<file path="src/rtl/mult_pkg.sv">
// Shared definitions for the sequential shift-add multiplier:
// FSM state encoding and a two's-complement magnitude helper.
package mult_pkg;

  typedef enum logic [1:0] {
    IDLE = 2'd0,
    CALC = 2'd1,
    FIX  = 2'd2
  } state_e;

  localparam int MAG_W = 32;

  // Operands narrower than MAG_W are sign-extended by the caller before use.
  function automatic logic [MAG_W-1:0] mag_abs(input logic [MAG_W-1:0] v);
    return v[MAG_W-1] ? (~v + MAG_W'(1)) : v;
  endfunction

endpackage

</file>
<file path="src/rtl/mult_sign_fix.sv">
// Combinational conditional two's-complement negate of a W-bit value.
module mult_sign_fix #(
  parameter int W = 8
) (
  input  logic [W-1:0] val_i,
  input  logic         neg_i,
  output logic [W-1:0] res_o
);

  assign res_o = neg_i ? (~val_i + W'(1)) : val_i;

endmodule

</file>
<file path="src/rtl/mult_seq_param.sv">
// Sequential shift-add multiplier, WIDTH iterations, unsigned or signed.
// state | meaning
// IDLE  | waiting for a rising edge of init
// CALC  | one shift-add iteration per cycle, WIDTH cycles
// FIX   | apply result sign, load pp, pulse done
module mult_seq_param
  import mult_pkg::*;
#(
  parameter int WIDTH = 4,
  parameter int CNT_W = $clog2(WIDTH + 1)
) (
  input  logic               clk,
  input  logic               rst,
  input  logic               init,
  input  logic               sgn,
  input  logic [WIDTH-1:0]   A,
  input  logic [WIDTH-1:0]   B,
  output logic [2*WIDTH-1:0] pp,
  output logic               done,
  output logic               busy
);

  localparam int PW = 2 * WIDTH;
  localparam logic [CNT_W-1:0] CNT_LAST = CNT_W'(WIDTH - 1);

  state_e           state_q, state_d;
  logic [CNT_W-1:0] cnt_q, cnt_d;
  logic [PW-1:0]    acc_q, acc_d;
  logic [PW-1:0]    mag_a_q, mag_a_d;
  logic [WIDTH-1:0] mag_b_q, mag_b_d;
  logic             neg_q, neg_d;
  logic [PW-1:0]    pp_q, pp_d;
  logic             done_q, done_d;
  logic             busy_q, busy_d;
  logic             init_q;

  logic             start;
  logic [WIDTH-1:0] abs_a, abs_b;
  logic [PW-1:0]    pp_fix;

  assign start = init & ~init_q & (state_q == IDLE);

  // -2^(WIDTH-1) maps to 2^(WIDTH-1), which still fits in WIDTH unsigned bits.
  assign abs_a = sgn ? WIDTH'(mag_abs(MAG_W'($signed(A)))) : A;
  assign abs_b = sgn ? WIDTH'(mag_abs(MAG_W'($signed(B)))) : B;

  mult_sign_fix #(.W(PW)) u_sign_fix (
    .val_i (acc_q),
    .neg_i (neg_q),
    .res_o (pp_fix)
  );

  always_comb begin
    state_d = state_q;
    cnt_d   = cnt_q;
    acc_d   = acc_q;
    mag_a_d = mag_a_q;
    mag_b_d = mag_b_q;
    neg_d   = neg_q;
    pp_d    = pp_q;
    done_d  = 1'b0;
    busy_d  = busy_q;
    unique case (state_q)
      IDLE: begin
        busy_d = 1'b0;
        if (start) begin
          mag_a_d = PW'(abs_a);
          mag_b_d = abs_b;
          // Zero operand forces a positive result so no -0 path exists.
          neg_d   = sgn & (A[WIDTH-1] ^ B[WIDTH-1]) & (|A) & (|B);
          acc_d   = '0;
          cnt_d   = '0;
          busy_d  = 1'b1;
          state_d = CALC;
        end
      end
      CALC: begin
        // mag_a_q is pre-shifted each cycle, equivalent to mag_a << counter.
        if (mag_b_q[0]) begin
          acc_d = acc_q + mag_a_q;
        end
        mag_a_d = mag_a_q << 1;
        mag_b_d = mag_b_q >> 1;
        cnt_d   = cnt_q + CNT_W'(1);
        if (cnt_q == CNT_LAST) begin
          state_d = FIX;
        end
      end
      FIX: begin
        pp_d    = pp_fix;
        done_d  = 1'b1;
        state_d = IDLE;
      end
      default: begin
        state_d = IDLE;
      end
    endcase
  end

  always_ff @(posedge clk) begin
    if (rst) begin
      state_q <= IDLE;
      cnt_q   <= '0;
      acc_q   <= '0;
      mag_a_q <= '0;
      mag_b_q <= '0;
      neg_q   <= 1'b0;
      pp_q    <= '0;
      done_q  <= 1'b0;
      busy_q  <= 1'b0;
      init_q  <= 1'b0;
    end else begin
      state_q <= state_d;
      cnt_q   <= cnt_d;
      acc_q   <= acc_d;
      mag_a_q <= mag_a_d;
      mag_b_q <= mag_b_d;
      neg_q   <= neg_d;
      pp_q    <= pp_d;
      done_q  <= done_d;
      busy_q  <= busy_d;
      init_q  <= init;
    end
  end

  assign pp   = pp_q;
  assign done = done_q;
  assign busy = busy_q;

endmodule

</file>
<file path="config.mk">
export PLATFORM = ihp-sg13g2
export DESIGN_NAME = mult_seq_param
export DESIGN_NICKNAME = d
export VERILOG_FILES = /design/src/rtl/mult_pkg.sv /design/src/rtl/mult_sign_fix.sv /design/src/rtl/mult_seq_param.sv
export SDC_FILE = /design/constraint.sdc
export NUM_CORES = 1
export LEC_CHECK = 0
export BUFFER_PORTS_ARGS = -buffer_cell sg13g2_buf_2
export CELL_PAD_IN_SITES_DETAIL_PLACEMENT = 1
export CELL_PAD_IN_SITES_GLOBAL_PLACEMENT = 1
export CORE_ASPECT_RATIO = 0.75
export CORE_UTILIZATION = 50
export CTS_CLUSTER_SIZE = 6
export DETAILED_ROUTE_END_ITERATION = 12
export PLACE_DENSITY_LB_ADDON = 0.1
export SYNTH_ARGS = -nofsm -noshare
export SYNTH_HDL_FRONTEND = slang
export SYNTH_SLANG_ARGS = --single-unit
</file>
<file path="constraint.sdc">
create_clock -name clk -period 2.75 [get_ports clk]
set_input_delay 0.275 -clock clk [delete_from_list [all_inputs] [get_ports clk]]
set_output_delay 0.275 -clock clk [all_outputs]
set_load 0.02 [all_outputs]
</file>
<file path="ihp-sg13g2_excerpts/config.mk">
# From ihp-sg13g2/config.mk (excerpt)
# A value set with ?= is a default, which the design's own settings replace.
export DONT_USE_CELLS += \
sg13g2_lgcp_1 \
sg13g2_sighold \
sg13g2_slgcp_1 \
sg13g2_dfrbp_2
export CORE_MARGIN ?= 17.5
export PLACE_DENSITY ?= 0.65
export MIN_ROUTING_LAYER    ?= Metal2
export MAX_ROUTING_LAYER    ?= Metal5
</file>
<file path="ihp-sg13g2_excerpts/tech.lef">
# From ihp-sg13g2/lef/sg13g2_tech.lef (excerpt)
LAYER Metal1
  TYPE ROUTING ;
  DIRECTION HORIZONTAL ;
  PITCH 0.42 ;
  WIDTH 0.16 ;
END Metal1
LAYER Metal2
  TYPE ROUTING ;
  DIRECTION VERTICAL ;
  PITCH 0.48 ;
  WIDTH 0.20 ;
END Metal2
LAYER Metal3
  TYPE ROUTING ;
  DIRECTION HORIZONTAL ;
  PITCH 0.42 ;
  WIDTH 0.20 ;
END Metal3
LAYER Metal4
  TYPE ROUTING ;
  DIRECTION VERTICAL ;
  PITCH 0.48 ;
  WIDTH 0.20 ;
END Metal4
LAYER Metal5
  TYPE ROUTING ;
  DIRECTION HORIZONTAL ;
  PITCH 0.42 ;
  WIDTH 0.20 ;
END Metal5
# From ihp-sg13g2/lef/sg13g2_stdcell.lef (excerpt)
SITE CoreSite
  CLASS CORE ;
  SIZE 0.48 BY 3.78 ;
END CoreSite
</file>
<file path="ihp-sg13g2_excerpts/setRC.tcl">
# From ihp-sg13g2/setRC.tcl (excerpt)
# Resistance in kohm and capacitance in pF, per um of wire. Final timing uses extracted values instead.
set_layer_rc -layer Metal2 -resistance 2.53519E-03 -capacitance 1.69121E-04
set_layer_rc -layer Metal3 -resistance 1.54329E-03 -capacitance 1.82832E-04
set_layer_rc -layer Metal4 -resistance 6.31424E-04 -capacitance 1.66454E-04
set_layer_rc -layer Metal5 -resistance 6.84051E-04 -capacitance 8.57431E-05
set_wire_rc -signal -resistance 2.07259E-03 -capacitance 1.73072E-04
set_wire_rc -clock -resistance 2.48603E-03 -capacitance 1.44812E-04
</file>
<file path="ihp-sg13g2_excerpts/cells.lib">
/* Excerpt of the cell library that the flow read, with its values unchanged. Cells: for some kinds
   of gate, the type with the most total area after synthesis (run 1). It also covers part of the
   worst setup path after synthesis (run 1). Delay tables are given for some arcs of that path.
   Further tables are examples, with their first few index points only. Everything else is left out.
   */
/* ihp-sg13g2/lib/sg13g2_stdcell_typ_1p20V_25C.lib */
library (sg13g2_stdcell_typ_1p20V_25C) {
  delay_model : table_lookup;
  capacitive_load_unit (1,pf);
  leakage_power_unit : "1pW";
  time_unit : "1ns";
  voltage_unit : "1V";
  input_threshold_pct_fall : 50;
  input_threshold_pct_rise : 50;
  nom_temperature : 25;
  nom_voltage : 1.2;
  output_threshold_pct_fall : 50;
  output_threshold_pct_rise : 50;
  slew_lower_threshold_pct_fall : 20;
  slew_lower_threshold_pct_rise : 20;
  slew_upper_threshold_pct_fall : 80;
  slew_upper_threshold_pct_rise : 80;
  operating_conditions (sg13g2_stdcell_typ_1p20V_25C) {
    process : 1;
    temperature : 25;
    voltage : 1.2;
  }
  power_lut_template (POWER_7x7ds1) {
    variable_1 : input_transition_time;
    variable_2 : total_output_net_capacitance;
  }
  lu_table_template (TIMING_DELAY_7x7ds1) {
    variable_1 : input_net_transition;
    variable_2 : total_output_net_capacitance;
  }
  power_lut_template (passive_POWER_7x1ds1) {
    variable_1 : input_transition_time;
  }
  cell (sg13g2_a21oi_1) {
    area : 9.072;
    cell_leakage_power : 114.477;
    pin (Y) {
      direction : "output";
      function : "!((A1*A2)+B1)";
    }
    pin (A1) {
      direction : "input";
      capacitance : 0.00301392;
    }
    pin (A2) {
      direction : "input";
      capacitance : 0.00304949;
    }
    pin (B1) {
      direction : "input";
      capacitance : 0.00287829;
    }
  }
  cell (sg13g2_a21oi_2) {
    area : 14.5152;
    pin (Y) {
      direction : "output";
      function : "!((A1*A2)+B1)";
      timing () {
        related_pin : "A1";
        timing_sense : negative_unate;
        timing_type : combinational;
        cell_fall (TIMING_DELAY_7x7ds1) {
          index_1 ("0.0186, 0.0966, 0.174, 0.3294, 0.6408, 1.263, 2.5074");
          index_2 ("0.001, 0.0468, 0.078, 0.1296, 0.216, 0.36, 0.6");
          values ( \
            "0.0360945, 0.133629, 0.197825, 0.303535, 0.480483, 0.774502, 1.26474", \
            "0.0637239, 0.17566, 0.240317, 0.346135, 0.522742, 0.817585, 1.30751", \
            "0.0806653, 0.212489, 0.280869, 0.38807, 0.564745, 0.85905, 1.34941", \
            "0.103948, 0.270867, 0.350547, 0.467041, 0.647822, 0.942339, 1.43191", \
            "0.136403, 0.357858, 0.45845, 0.598073, 0.801582, 1.10925, 1.60085", \
            "0.179835, 0.48178, 0.614215, 0.795996, 1.04603, 1.40259, 1.93011", \
            "0.237309, 0.647697, 0.831107, 1.07427, 1.40553, 1.85557, 2.48591" \
          );
        }
      }
    }
    pin (A1) {
      direction : "input";
      capacitance : 0.00581304;
    }
    pin (A2) {
      direction : "input";
      capacitance : 0.00608028;
    }
    pin (B1) {
      direction : "input";
      capacitance : 0.00564011;
    }
  }
  cell (sg13g2_dfrbpq_1) {
    area : 48.9888;
    cell_leakage_power : 510.516;
    pin (Q) {
      direction : "output";
      function : "IQ";
      timing () {
        related_pin : "CLK";
        timing_sense : non_unate;
        timing_type : rising_edge;
        cell_rise (TIMING_DELAY_7x7ds1) {
          index_1 ("0.0186, 0.0966, 0.174, 0.3294, 0.6408, 1.263, 2.5074");
          index_2 ("0.001, 0.0234, 0.039, 0.0648, 0.108, 0.18, 0.3");
          values ( \
            "0.156312, 0.221556, 0.264872, 0.336742, 0.456284, 0.655461, 0.98727", \
            "0.193883, 0.259702, 0.303134, 0.374646, 0.494267, 0.693571, 1.02603", \
            "0.219552, 0.28525, 0.328671, 0.400172, 0.519756, 0.718981, 1.05283", \
            "0.258003, 0.323679, 0.367198, 0.438686, 0.558207, 0.75734, 1.0894", \
            "0.313349, 0.378983, 0.422406, 0.494019, 0.613563, 0.812697, 1.14462", \
            "0.389671, 0.455303, 0.498808, 0.570266, 0.689911, 0.889149, 1.22102", \
            "0.492522, 0.55849, 0.601935, 0.673454, 0.793027, 0.992345, 1.32417" \
          );
        }
      }
    }
    pin (CLK) {
      direction : "input";
      capacitance : 0.00276968;
      internal_power () {
        rise_power (passive_POWER_7x1ds1) {
          index_1 ("0.0186, 0.0966, 0.174");
          values ( \
            "0.0110468, 0.0106605, 0.0106869" \
          );
        }
      }
    }
    pin (D) {
      direction : "input";
      capacitance : 0.00141962;
    }
    pin (RESET_B) {
      direction : "input";
      capacitance : 0.00508666;
    }
    ff (IQ,IQN) {
      clear : "RESET_B'";
      clocked_on : "CLK";
      next_state : "D";
    }
  }
  cell (sg13g2_nand2_2) {
    area : 10.8864;
    pin (Y) {
      direction : "output";
      function : "!(A*B)";
      timing () {
        related_pin : "A";
        timing_sense : negative_unate;
        timing_type : combinational;
        cell_fall (TIMING_DELAY_7x7ds1) {
          index_1 ("0.0186, 0.0966, 0.174, 0.3294, 0.6408, 1.263, 2.5074");
          index_2 ("0.001, 0.0468, 0.078, 0.1296, 0.216, 0.36, 0.6");
          values ( \
            "0.027759, 0.128487, 0.194985, 0.3049, 0.488909, 0.795165, 1.30555", \
            "0.0486642, 0.169885, 0.237191, 0.347275, 0.531201, 0.837848, 1.34838", \
            "0.0604594, 0.205843, 0.277278, 0.388975, 0.572965, 0.879277, 1.39052", \
            "0.0763355, 0.262417, 0.345925, 0.467489, 0.655471, 0.962134, 1.4726", \
            "0.099341, 0.346731, 0.452737, 0.598365, 0.809961, 1.12933, 1.64114", \
            "0.131764, 0.467953, 0.607116, 0.796369, 1.05556, 1.42464, 1.97195", \
            "0.178595, 0.631576, 0.82412, 1.07624, 1.41814, 1.88283, 2.53313" \
          );
        }
      }
    }
    pin (A) {
      direction : "input";
      capacitance : 0.00559162;
    }
    pin (B) {
      direction : "input";
      capacitance : 0.00571313;
    }
  }
  cell (sg13g2_nor2_1) {
    area : 7.2576;
    cell_leakage_power : 82.9235;
    pin (Y) {
      direction : "output";
      function : "!(A+B)";
    }
    pin (A) {
      direction : "input";
      capacitance : 0.00304068;
    }
    pin (B) {
      direction : "input";
      capacitance : 0.00291906;
    }
  }
  cell (sg13g2_o21ai_1) {
    area : 9.072;
    cell_leakage_power : 126.64;
    pin (Y) {
      direction : "output";
      function : "!((A1+A2)*B1)";
      internal_power () {
        related_pin : "B1";
        rise_power (POWER_7x7ds1) {
          index_1 ("0.0186, 0.0966");
          index_2 ("0.001, 0.0234");
          values ( \
            "0.00172614, 0.00224959", \
            "0.00156982, 0.00200902" \
          );
        }
      }
    }
    pin (A1) {
      direction : "input";
      capacitance : 0.00337155;
    }
    pin (A2) {
      direction : "input";
      capacitance : 0.0033406;
    }
    pin (B1) {
      direction : "input";
      capacitance : 0.00320963;
    }
  }
}
</file>
# After elaboration in Yosys (flattened, before gate mapping)
# Index checks and enable logic that the tools add are counted.
# classes
addsub	5
n_eq_ne	6
mux	19
bitwise	10
reduce_logical	8
# ops
cell	count
$mux W8	4
$pmux W8 S2	2
$mux W4	5
$add A4 B1 Y4 const B	2
$add A8 B1 Y8 const B	1
$add A8 B8 Y8	1
$not A4 Y4	2
$not A8 Y8	1
$pmux W4 S2	1
$reduce_or A4 Y1	2
$ne A2 B2 Y1 const B	3
$pmux W3 S2	1
$reduce_and A2 Y1	3
$and A1 B1 Y1	5
$mux W2	2
$pmux W2 S2	1
$add A3 B1 Y3 const B	1
$eq A3 B2 Y1 const B	1
$mux W3	1
$reduce_and A3 Y1	1
$eq A2 B1 Y1 const B	1
$eq A2 B2 Y1 const B	1
$logic_not A2 Y1	1
$mux W1	2
other kinds (3)	3
# word_totals
reg_bits	37
input_bits	12
out_inout_bits	10
elab_cells	58

# Depth between registers and ports, before layout
# Gate-level depths: netlist (run 1).
# depth
ltp_word	6
mapped_depth	8
mapped_depth_nobuf	7

# Cells and area by module
# From an unflattened synthesis (run 1), not the netlist that was laid out.
# hier_totals
cells_unflattened	274
hier_area_um2	4120.2
# modules_own_cells
mod	n_inst	cells_per_inst	area_per_inst_um2	seq_area_each_um2
mult_seq_param	1	255	3904.2	1812.6
mult_sign_fix	1	19	215.9	0.0

# Worst setup path after synthesis (run 1)
# No wires, ideal clock.
# synth_timing
kind	flip-flop to flip-flop
startpoint	reg acc_q[0]
endpoint	reg acc_q[7]
arrival_ns	1.289
t_required_ns	2.623
slack_ns	1.334
path_stages_with_launch	8
n_path_buf	0
period_less_slack_ns	1.416
path_cell_list	dfrbpq_1 > nand2_2 > o21ai_1 > a21oi_2 > a221oi_1 > mux2_2 > o21ai_1 > nand3b_1
# synth_via
elab_chain_cells	3
# synth_lines
item	line_no	source
start: declaration	mult_seq_param.sv:28	logic [PW-1:0] acc_q, acc_d;
start signal: assignment	mult_seq_param.sv:104	acc_q <= '0;
start signal: assignment	mult_seq_param.sv:115	acc_q <= acc_d;
$add A8 B8 Y8	mult_seq_param.sv:80	acc_d = acc_q + mag_a_q;
$mux W8	mult_seq_param.sv:79	if (mag_b_q[0]) begin
$pmux W8 S2	mult_seq_param.sv:63	unique case (state_q)
# No other way between the ends. The select of a mux whose other input is x is not followed.
# A chain may end at the register's enable or synchronous reset.

# Final worst setup path (run 1)
# layout_timing
startpoint	reg acc_q[1]
endpoint	reg acc_q[6]
# The elaborated chain is that of the path after synthesis.

# The excerpt's cells in the synthesized netlist (run 1)
# synth_cell_usage
lib_cell	count	area_um2
dfrbpq_1	37	1812.6
o21ai_1	33	299.4
nor2_1	33	239.5
a21oi_1	24	217.7
a21oi_2	1	14.5
nand2_2	1	10.9
other types (28)	145	1422.0
total	274	4016.6

# Worst setup path after synthesis (run 1), arc by arc
# No wires, ideal clock.
# synth_launch
kind	flip-flop to flip-flop
launch_clock_arrival_ns	0.0000
# synth_path_arcs
lib_cell	arc	edge_in_out	in_slew_ns	load_pF	cell_delay_ns
dfrbpq_1	CLK to Q	rise to rise	0.0000	0.0213	0.2062
nand2_2	A to Y	rise to fall	0.0949	0.0114	0.0755
o21ai_1	A2 to Y	fall to rise	0.0583	0.0171	0.1895
a21oi_2	A1 to Y	rise to fall	0.2038	0.0171	0.1338
a221oi_1	A2 to Y	fall to rise	0.0975	0.0163	0.2863
mux2_2	S to X	rise to fall	0.2698	0.0032	0.2372
o21ai_1	A2 to Y	fall to rise	0.0372	0.0031	0.0805
nand3b_1	C to Y	rise to fall	0.0702	0.0014	0.0794
# synth_capture
arrival_ns	1.2885
t_required_ns	2.6228
slack_ns	1.3343

==> results of run 1 <==
[how the worst max path moves through the flow]
stage                           from               endpoint  slack, ps  cells after the start
6_report       acc_q[1]$_SDFFE_PP0P_  acc_q[6]$_SDFFE_PP0P_       1090                      7
5_1_grt        acc_q[1]$_SDFFE_PP0P_  acc_q[6]$_SDFFE_PP0P_        970                      7
4_1_cts        acc_q[1]$_SDFFE_PP0P_  acc_q[6]$_SDFFE_PP0P_       1110                      7
3_5_place_dp   acc_q[1]$_SDFFE_PP0P_  acc_q[6]$_SDFFE_PP0P_       1150                      7
3_3_place_gp   acc_q[1]$_SDFFE_PP0P_  acc_q[7]$_SDFFE_PP0P_       1210                      7
2_1_floorplan  acc_q[0]$_SDFFE_PP0P_  acc_q[7]$_SDFFE_PP0P_       1330                      7
[stage by stage]
| stage | setup slack (ps) | utilization, % |
|---|---|---|
| 6_report | 1090 | 59.1 |
| 5_1_grt | 971 | 59.1 |
| 4_1_cts | 1110 | 59.1 |
| 3_5_place_dp | 1150 | 57.3 |
| 3_3_place_gp | 1210 | 57.3 |
| 2_1_floorplan | 1330 | - |
[state kept, by name, summed over array words and instances (netlist names)]
name / count
acc_q: 8
busy: 1
cnt_q: 3
done: 1
init_q: 1
mag_a_q: 8
mag_b_q: 4
neg_q: 1
pp: 8
state_q: 2
[power breakdown]
part / internal [uW] / total, uW / switching, uW
logic: 26.3 / 76.0 / 49.7
registers: 745 / 755 / 10.7
clock network: 123 / 251 / 128
total: 894 / 1080 / 189
[worst reg2reg max path, stage delays in order, from the launching register on]
cell and delay, ps:
dfrbpq_1 260, nor2_1 90, o21ai_1 230, a21oi_2 170, a221oi_1 340, xnor2_1 200, a22oi_1 120, o21ai_1 120
[final cells by class]
class	instances	area (sq um)
Clock buffer	9	131
Clock inverter	3	16.3
Fill cell	553	3190
Inverter	15	83.5
Multi-Input combinational cell	206	2000
Sequential cell	37	1810
Tie cell	37	269
Timing Repair Buffer	36	299
[cells in the final DEF (no fill, tap or decap), types with 5 or more instances in the layout]
cell type  Yosys  routed
a21oi_1       24      24
a22oi_1       12      12
and2_1        11      11
buf_1         14      15
buf_2          1      21
buf_4          0       9
dfrbpq_1      37      37
inv_1         14      17
nand2_1       23      23
nand3_1        5       5
nor2_1        33      33
nor3_1         9       9
o21ai_1       33      33
or2_1          5       5
tiehi          1      37
xnor2_1       13      13
[logic make-up after synthesis]
kind of cell / synth area share [%]
XOR/XNOR: 6.14
AND/OR/NAND/NOR: 23.9
buffers and inverters: 4.83
multiplexers: 0.949
other: 0.181
flip-flops: 45.1
AO/OA/AOI/OAI: 18.8
[routing by layer]
metal	share of wire [%]	wire length, um	vias up
Metal1	-	-	1069
Metal4	2.0	153	0
Metal5	0	0	-
Metal3	46	3610	31
Metal2	52	4070	898
==> impl_metrics.yaml, run 1 <==
run_status:
  status: "completed"
sta:
  worst_pin_slew_ps: 321
  max_slew_margin_pct: 87.2
  whs_ps: 210
  fmax_mhz: 601
  min_period_over_period_pct: 60.5
  finalHoldViolCount: 0
  min_period_ps: 1660
  final.setup.tns_ps: 0
  fin_skew_ps: 9.79
  setup_violations: 0
  grt_setup_unrepaired: "no"
  fanout_violations: 0
  final_max_slew_viol_count: 0
pwr:
  power-per-cell-area_nw_per_um2: 235
  peakVddDrop_mv: 3.57
  total_power_uw: 1080
  p_leak_uw: 0.184
logic_synthesis:
  synth.largest_area_cell: "dfrbpq_1"
  syn_area_sq_um: 4020
  yosysSeqAreaShare_pct: 45.1
  synthTopCellsByCount: "dfrbpq_1, nor2_1, o21ai_1"
  yosysTopAreaCellShare_pct: 45.1
  synthCells: 274
  yosysUniqueCellTypes: 34
  ys_warn_count: 1
  ys_top_cells_by_area: "dfrbpq_1, o21ai_1, nor2_1"
  synth-seq-cells: 37
  synth.most_common_cell: "dfrbpq_1"
  synth.avg_cell_area_sq_um: 14.7
  synth_flop_cell: "dfrbpq_1"
min_path:
  whs_path_depth: 2
  min_to: "init_q$_SDFF_PP0_"
  hp-class: "in2reg"
  min-delay-start: "init"
clock_tree:
  cts.path.max_buffers: 2
  cts_sinks: 37
  htree_levels: 3
  cts-hold-fix-buffers: 0
  cts_buffers: 9
  clk_latency_ps: 230
  clkTransAtPathRegs_ps: 50
  cts_tree: "built"
  cts_setup_buffers: 0
  cts-root-buf: "buf_4"
  post_cts_resized: 0
setup_path:
  start_kind: "register"
  cp_data_required_time_ps: 2840
  rr_worst_depth: 7
  worstSetupEndpointType: "register"
  arrival_ps: 1750
  r2r-start: "acc_q[1]$_SDFFE_PP0P_"
  crit_top_cell: "o21ai_1"
  worstPathCellList: "nor2_1 -> o21ai_1 -> a21oi_2 -> a221oi_1 -> xnor2_1 -> a22oi_1 -> o21ai_1"
  critPathTopFamily: "compound AO/OA/AOI/OAI gates"
  path_class: "reg2reg"
  r2r-end: "acc_q[6]$_SDFFE_PP0P_"
  max_stage_delay_ps: 340
  reg2reg_slack_ps: 1090
  worstPathMaxFanout: 7
  path_buf_inv: 0
  cp_slowest_cell: "a221oi_1"
layout:
  drive_above_1_share_pct: 11.1
  layout.cells.non_filler: 343
  area_delta_synth_final_pct: 14.9
  final_area_sq_um: 4610
  antenna_cells: 0
  nNetsFinal: 354
routing:
  first_iter_violations: 85
  routed_wl_um: 7830
  ant_nets: 0
  drc: 0
  first_pass_iters: 4
  vias_per_cell: 5.83
  routed-via-count: 1998
  wl_per_cell_um: 22.8
placed_design:
  dp_hpwl_um: 6150
  dpl_cell_area_sq_um: 4470
  gp_congestion: 0.468
  placed_cells: 331
  io_buffer_count: 21
global_route:
  use_metal4_pct: 0
  antenna_found_initial: 0
  track_usage_pct: 7.29
  grt_pass1_wl_um: 12800
  grtUsagemetal3_pct: 11.8
  grt-ovfl-total: 0
  busiest_layer: "Metal2"
  grt_start_max_net_pins: 9
  grt_pass1_vias: 2166
  use_metal2_pct: 18.3
floorplan:
  initial_core_util_pct: 51.5
  dieArea_sq_um: 15600
  io_pins: 22
  coreArea_sq_um: 7800
  fp-row-count: 20
  tap_cells: 0
  chipHeight_um: 113
  die_w_um: 139
run:
  cap_violations: 0
Power figures use the tool's default switching activity.
==> inputs of run 2 (changes only) <==
--- a/config.mk
+++ b/config.mk
@@ -9,7 +9,7 @@
 export CELL_PAD_IN_SITES_DETAIL_PLACEMENT = 1
 export CELL_PAD_IN_SITES_GLOBAL_PLACEMENT = 1
 export CORE_ASPECT_RATIO = 0.75
-export CORE_UTILIZATION = 50
+export CORE_UTILIZATION = 47
 export CTS_CLUSTER_SIZE = 6
 export DETAILED_ROUTE_END_ITERATION = 12
 export PLACE_DENSITY_LB_ADDON = 0.1
==> constraint.sdc (replaced) <==
create_clock -name clk -period 1.7 [get_ports clk]
set_input_delay 0.17 -clock clk [delete_from_list [all_inputs] [get_ports clk]]
set_output_delay 0.17 -clock clk [all_outputs]
set_load 0.02 [all_outputs]
==> run 2 against run 1 <==
Sequential share of layout area fell by 0.55 points. Largest power group unchanged. Power rose by 63%. Largest cell class unchanged. Clock power rose by 65%. Wire length rose by 2.2%. Design area rose by 1.4%. Sequential cell count did not move. Critical path depth rose by 1. Hold slack got worse by 110 ps.
==> impl_metrics.yaml, run 2 (synthesis gave the netlist of run 1 again) <==
run_status:
  status: "completed"
setup_path:
  rr_worst_depth: 8
  reg2reg_slack_ps: 170
  worstPathMaxFanout: 6
  arrival_ps: 1650
  path_class: "reg2reg"
  start_kind: "register"
  worstSetupEndpointType: "register"
  cp_data_required_time_ps: 1820
sta:
  fmax_mhz: 654
  final_max_slew_viol_count: 0
  min_period_ps: 1530
  fanout_violations: 0
  fin_skew_ps: 9.18
  finalHoldViolCount: 0
  setup_violations: 0
  final.setup.tns_ps: 0
  max_slew_margin_pct: 85.2
  worst_pin_slew_ps: 372
  min_period_over_period_pct: 90.0
  grt_setup_unrepaired: "no"
placed_design:
  dpl_cell_area_sq_um: 4530
  dp_hpwl_um: 6260
  io_buffer_count: 21
  gp_congestion: 0.465
pwr:
  total_power_uw: 1770
  peakVddDrop_mv: 5.41
  power-per-cell-area_nw_per_um2: 377
  switching_share_pct: 17.8
  intPower_uw: 1450
  combPwrFrac_pct: 7.5
  p_leak_uw: 0.188
  p_seq_share_pct: 69.1
  power.switching_uw: 315
  p_clk_share_pct: 23.4
clock_tree:
  cts_setup_buffers: 0
  cts-root-buf: "buf_4"
  htree_levels: 3
  cts-hold-fix-buffers: 0
  post_cts_resized: 0
  cts_buffers: 9
  cts_tree: "built"
  clkTransAtPathRegs_ps: 50
  cts.path.max_buffers: 2
  cts_sinks: 37
  clk_latency_ps: 230
global_route:
  grt_pass1_vias: 2214
  grt_start_max_net_pins: 9
  track_usage_pct: 7.46
  grt_pass1_wl_um: 13400
  grt-ovfl-total: 0
  antenna_found_initial: 0
floorplan:
  coreArea_sq_um: 8020
  io_pins: 22
  fp-row-count: 20
  tap_cells: 0
  initial_core_util_pct: 50.1
  dieArea_sq_um: 16300
  die_w_um: 142
  chipHeight_um: 115
routing:
  vias_per_cell: 5.75
  drc: 0
  first_pass_iters: 4
  dr_wl_metal3_um: 3770
  routed_wl_um: 8000
  ant_nets: 0
  metal4_length_um: 171
  routed-via-count: 2025
  first_iter_violations: 94
  wl_metal2_um: 4060
  wl_per_cell_um: 22.7
layout:
  nFillCells: 581
  nNetsFinal: 363
  antenna_cells: 0
  regArea_sq_um: 1810
  multi_input_area_sq_um: 2000
  drive_above_1_share_pct: 10.8
  area_delta_synth_final_pct: 16.5
  mostFrequentLayoutCells: "dfrbpq_1, tiehi, nor2_1, o21ai_1"
  final_area_sq_um: 4680
run:
  cap_violations: 0
min_path:
  hp-class: "in2reg"
  whs_path_depth: 2
==> run 2: through the flow <==
step | setup slack (ps) | std cells | hold slack, ps | util, %
2_1_floorplan | 284 | 310 | 260 | -
3_3_place_gp | 260 | 340 | 281 | 56.5
3_5_place_dp | 198 | 340 | 285 | 56.5
4_1_cts | 182 | 352 | 90.9 | 58.3
5_1_grt | 45.1 | 352 | 80.0 | 58.3
6_report | 171 | 352 | 103 | 58.3
==> run 2: path summary, 6_finish.rpt <==
kind	start	endpoint
setup / recovery	acc_q[0]$_SDFFE_PP0P_	acc_q[7]$_SDFFE_PP0P_
hold / removal	init	init_q$_SDFF_PP0_
setup reg to reg	acc_q[0]$_SDFFE_PP0P_	acc_q[7]$_SDFFE_PP0P_
hold reg to reg	cnt_q[2]$_SDFFE_PP0P_	state_q[1]$_SDFFE_PP0P_
==> run 2: power by group through the flow <==
stage | clock network, uW | registers, uW | logic, uW
floorplan | 0 | 1230 | 84.6
global placement | 0 | 1230 | 127
detailed placement | 0 | 1230 | 130
CTS | 422 | 1220 | 132
global route | 461 | 1220 | 151
finish | 413 | 1220 | 133
==> run 2: layout make-up <==
cell class	count	share of cell area [%]
Timing Repair Buffer	45	7.79
Multi-Input combinational cell	206	42.8
Clock buffer	9	2.79
Clock inverter	3	0.349
Inverter	15	1.78
Tie cell	37	5.74
Sequential cell	37	38.7
==> run 2: layer usage <==
metal / GRT usage (%) / up-vias / share of wire (%)
Metal3: 12.3 / 30 / 47
Metal1: - / 1091 / -
Metal5: 0 / - / 0
Metal2: 18.4 / 904 / 51
Metal4: 0 / 0 / 2.1
==> run 2: worst max-delay path, cell delays in order, from the launching register on <==
cell and delay (ps):
dfrbpq_1 250, nand2_2 90, o21ai_1 200, a21oi_2 160, a221oi_1 180, buf_1 150, mux2_2 200, o21ai_1 90
nand3b_1 90
==> inputs of run 3 (changes only) <==
--- a/config.mk
+++ b/config.mk
@@ -12,7 +12,7 @@
 export CORE_UTILIZATION = 47
 export CTS_CLUSTER_SIZE = 6
 export DETAILED_ROUTE_END_ITERATION = 12
-export PLACE_DENSITY_LB_ADDON = 0.1
+export PLACE_DENSITY_LB_ADDON = 0.3
 export SYNTH_ARGS = -nofsm -noshare
 export SYNTH_HDL_FRONTEND = slang
 export SYNTH_SLANG_ARGS = --single-unit
==> run 3 against run 2 <==
Via count is 0.79% higher. Wire length rose by 7.2%. Largest power group unchanged. Clock skew hardly changed. Maximum frequency grew 3.8%. Clock power up 2%. Critical path type unchanged. First-iteration DRC count fell by 2.1%. Power grew 0.58%.
==> impl_metrics.yaml, run 3 (synthesis gave the netlist of run 1 again) <==
placed_design:
  io_buffer_count: 21
  gp_congestion: 0.473
  dpl_cell_area_sq_um: 4530
  dp_hpwl_um: 6600
  placed_cells: 338
  place_ws_ps: 179
routing:
  wl_per_cell_um: 24.4
  routed-via-count: 2041
  first_iter_violations: 92
  vias_per_cell: 5.81
  drc: 0
  first_pass_iters: 4
  routed_wl_um: 8580
  ant_nets: 0
setup_path:
  worstSetupEndpointType: "register"
  path_buf_inv: 2
  crit_top_cell: "o21ai_1"
  arrival_ps: 1580
  start_kind: "register"
  cp_slowest_cell: "dfrbpq_1"
  reg2reg_slack_ps: 230
  path_class: "reg2reg"
  r2r-end: "acc_q[7]$_SDFFE_PP0P_"
  worstPathCellList: "nand2_2 -> o21ai_1 -> buf_1 -> nand2_1 -> a221oi_1 -> buf_2 -> mux2_2 -> o21ai_1 -> nand3b_1"
  rr_worst_depth: 9
  r2r-start: "acc_q[0]$_SDFFE_PP0P_"
  worstPathMaxFanout: 6
  max_stage_delay_ps: 250
  critPathTopFamily: "compound AO/OA/AOI/OAI gates"
  cp_data_required_time_ps: 1810
floorplan:
  coreArea_sq_um: 8020
  tap_cells: 0
  dieArea_sq_um: 16300
  chipHeight_um: 115
  fp-row-count: 20
  die_w_um: 142
  io_pins: 22
  initial_core_util_pct: 50.1
sta:
  min_period_ps: 1470
  fmax_mhz: 679
  min_period_over_period_pct: 86.7
  setup_ws_ps: 227
  final_max_slew_viol_count: 0
  finalHoldViolCount: 0
  setup_violations: 0
  max_slew_margin_pct: 85.9
  worst_pin_slew_ps: 354
  final.setup.tns_ps: 0
  fin_skew_ps: 9.60
  grt_setup_unrepaired: "no"
  fanout_violations: 0
pwr:
  switching_share_pct: 18.3
  p_seq_share_pct: 68.8
  p_clk_share_pct: 23.7
  intPower_uw: 1450
  total_power_uw: 1780
  peakVddDrop_mv: 2.49
  p_leak_uw: 0.189
  power.switching_uw: 325
  combPwrFrac_pct: 7.5
  power-per-cell-area_nw_per_um2: 379
layout:
  final_area_sq_um: 4680
  drive_above_1_share_pct: 11.4
  area_delta_synth_final_pct: 16.5
  nFillCells: 579
  antenna_cells: 0
  nNetsFinal: 362
  layout.cells.non_filler: 351
  mostFrequentLayoutCells: "dfrbpq_1, tiehi, nor2_1, o21ai_1, a21oi_1"
clock_tree:
  clk_latency_ps: 230
  cts_sinks: 37
  cts-root-buf: "buf_4"
  cts_tree: "built"
  cts_buffers: 9
  htree_levels: 3
  cts.path.max_buffers: 2
  cts-hold-fix-buffers: 0
  clkTransAtPathRegs_ps: 50
global_route:
  track_usage_pct: 7.98
  antenna_found_initial: 0
  grt_pass1_wl_um: 14200
  grt_pass1_vias: 2221
  grt-ovfl-total: 0
  grt_start_max_net_pins: 9
min_path:
  min_to: "init_q$_SDFF_PP0_"
  hp-class: "in2reg"
  min-delay-start: "init"
  whs_path_depth: 2
run_status:
  status: "completed"
run:
  cap_violations: 0
run 3: cell count changes in the layout (fill, tap and decap cells not counted):
cell | previous run | this run
buf_1 | 24 | 21
buf_2 | 21 | 22
buf_4 | 9 | 10
run 3: stage by stage:
step | hold slack, ps | utilization, %
2_1_floorplan | 260 | -
3_3_place_gp | 280 | 56.4
3_5_place_dp | 294 | 56.4
4_1_cts | 90.2 | 58.3
5_1_grt | 78.2 | 58.4
6_report | 103 | 58.4
run 3: area by class of cell:
class                      instances  area, sq um  share of cell area (%)
clock buffer                       9          131                    2.79
timing repair buffer              44          367                    7.83
inverter                          15         83.5                    1.78
multi-input combinational        206         2000                    42.8
sequential                        37         1810                    38.7
tie                               37          269                    5.74
clock inverter                     3         16.3                   0.349
run 3: how the worst max path moves through the flow:
| stage | from | endpoint | cells after the start |
|---|---|---|---|
| finish | acc_q[0]$_SDFFE_PP0P_ | acc_q[7]$_SDFFE_PP0P_ | 9 |
| global route | acc_q[0]$_SDFFE_PP0P_ | acc_q[7]$_SDFFE_PP0P_ | 9 |
| CTS | acc_q[1]$_SDFFE_PP0P_ | acc_q[7]$_SDFFE_PP0P_ | 8 |
| detailed placement | mag_a_q[0]$_SDFFE_PP0P_ | acc_q[7]$_SDFFE_PP0P_ | 8 |
| global placement | acc_q[0]$_SDFFE_PP0P_ | acc_q[7]$_SDFFE_PP0P_ | 8 |
| floorplan | acc_q[0]$_SDFFE_PP0P_ | acc_q[7]$_SDFFE_PP0P_ | 7 |
run 3: worst register-to-register path, stage by stage, from the launching register on:
cell,delay (ps)
dfrbpq_1,250
nand2_2,100
o21ai_1,140
buf_1,130
nand2_1,70
a221oi_1,150
buf_2,140
mux2_2,190
o21ai_1,90
nand3b_1,90
run 3: power by group through the flow:
stage,clock [uW],combinational (uW),sequential (uW)
floorplan,0,84.6,1230
global placement,0,125,1230
detailed placement,0,130,1240
CTS,429,131,1220
global route,469,151,1220
finish,421,133,1220
run 3: per-layer routing:
layer	share of wire [%]	GRT usage [%]	vias to the layer above	wire length, um
Metal1	-	-	1085	-
Metal3	43	12.0	21	3730
Metal5	0	0	-	0
Metal4	1.2	0	0	104
Metal2	55	21.1	935	4740
run 3: what timing repair did:
item | 4_1_cts | 5_1_grt
gates resized for setup | 0 | 0
endpoints found under the hold margin | 0 | 0
setup buffers | 0 | 1
endpoints found under the setup margin | 0 | 1
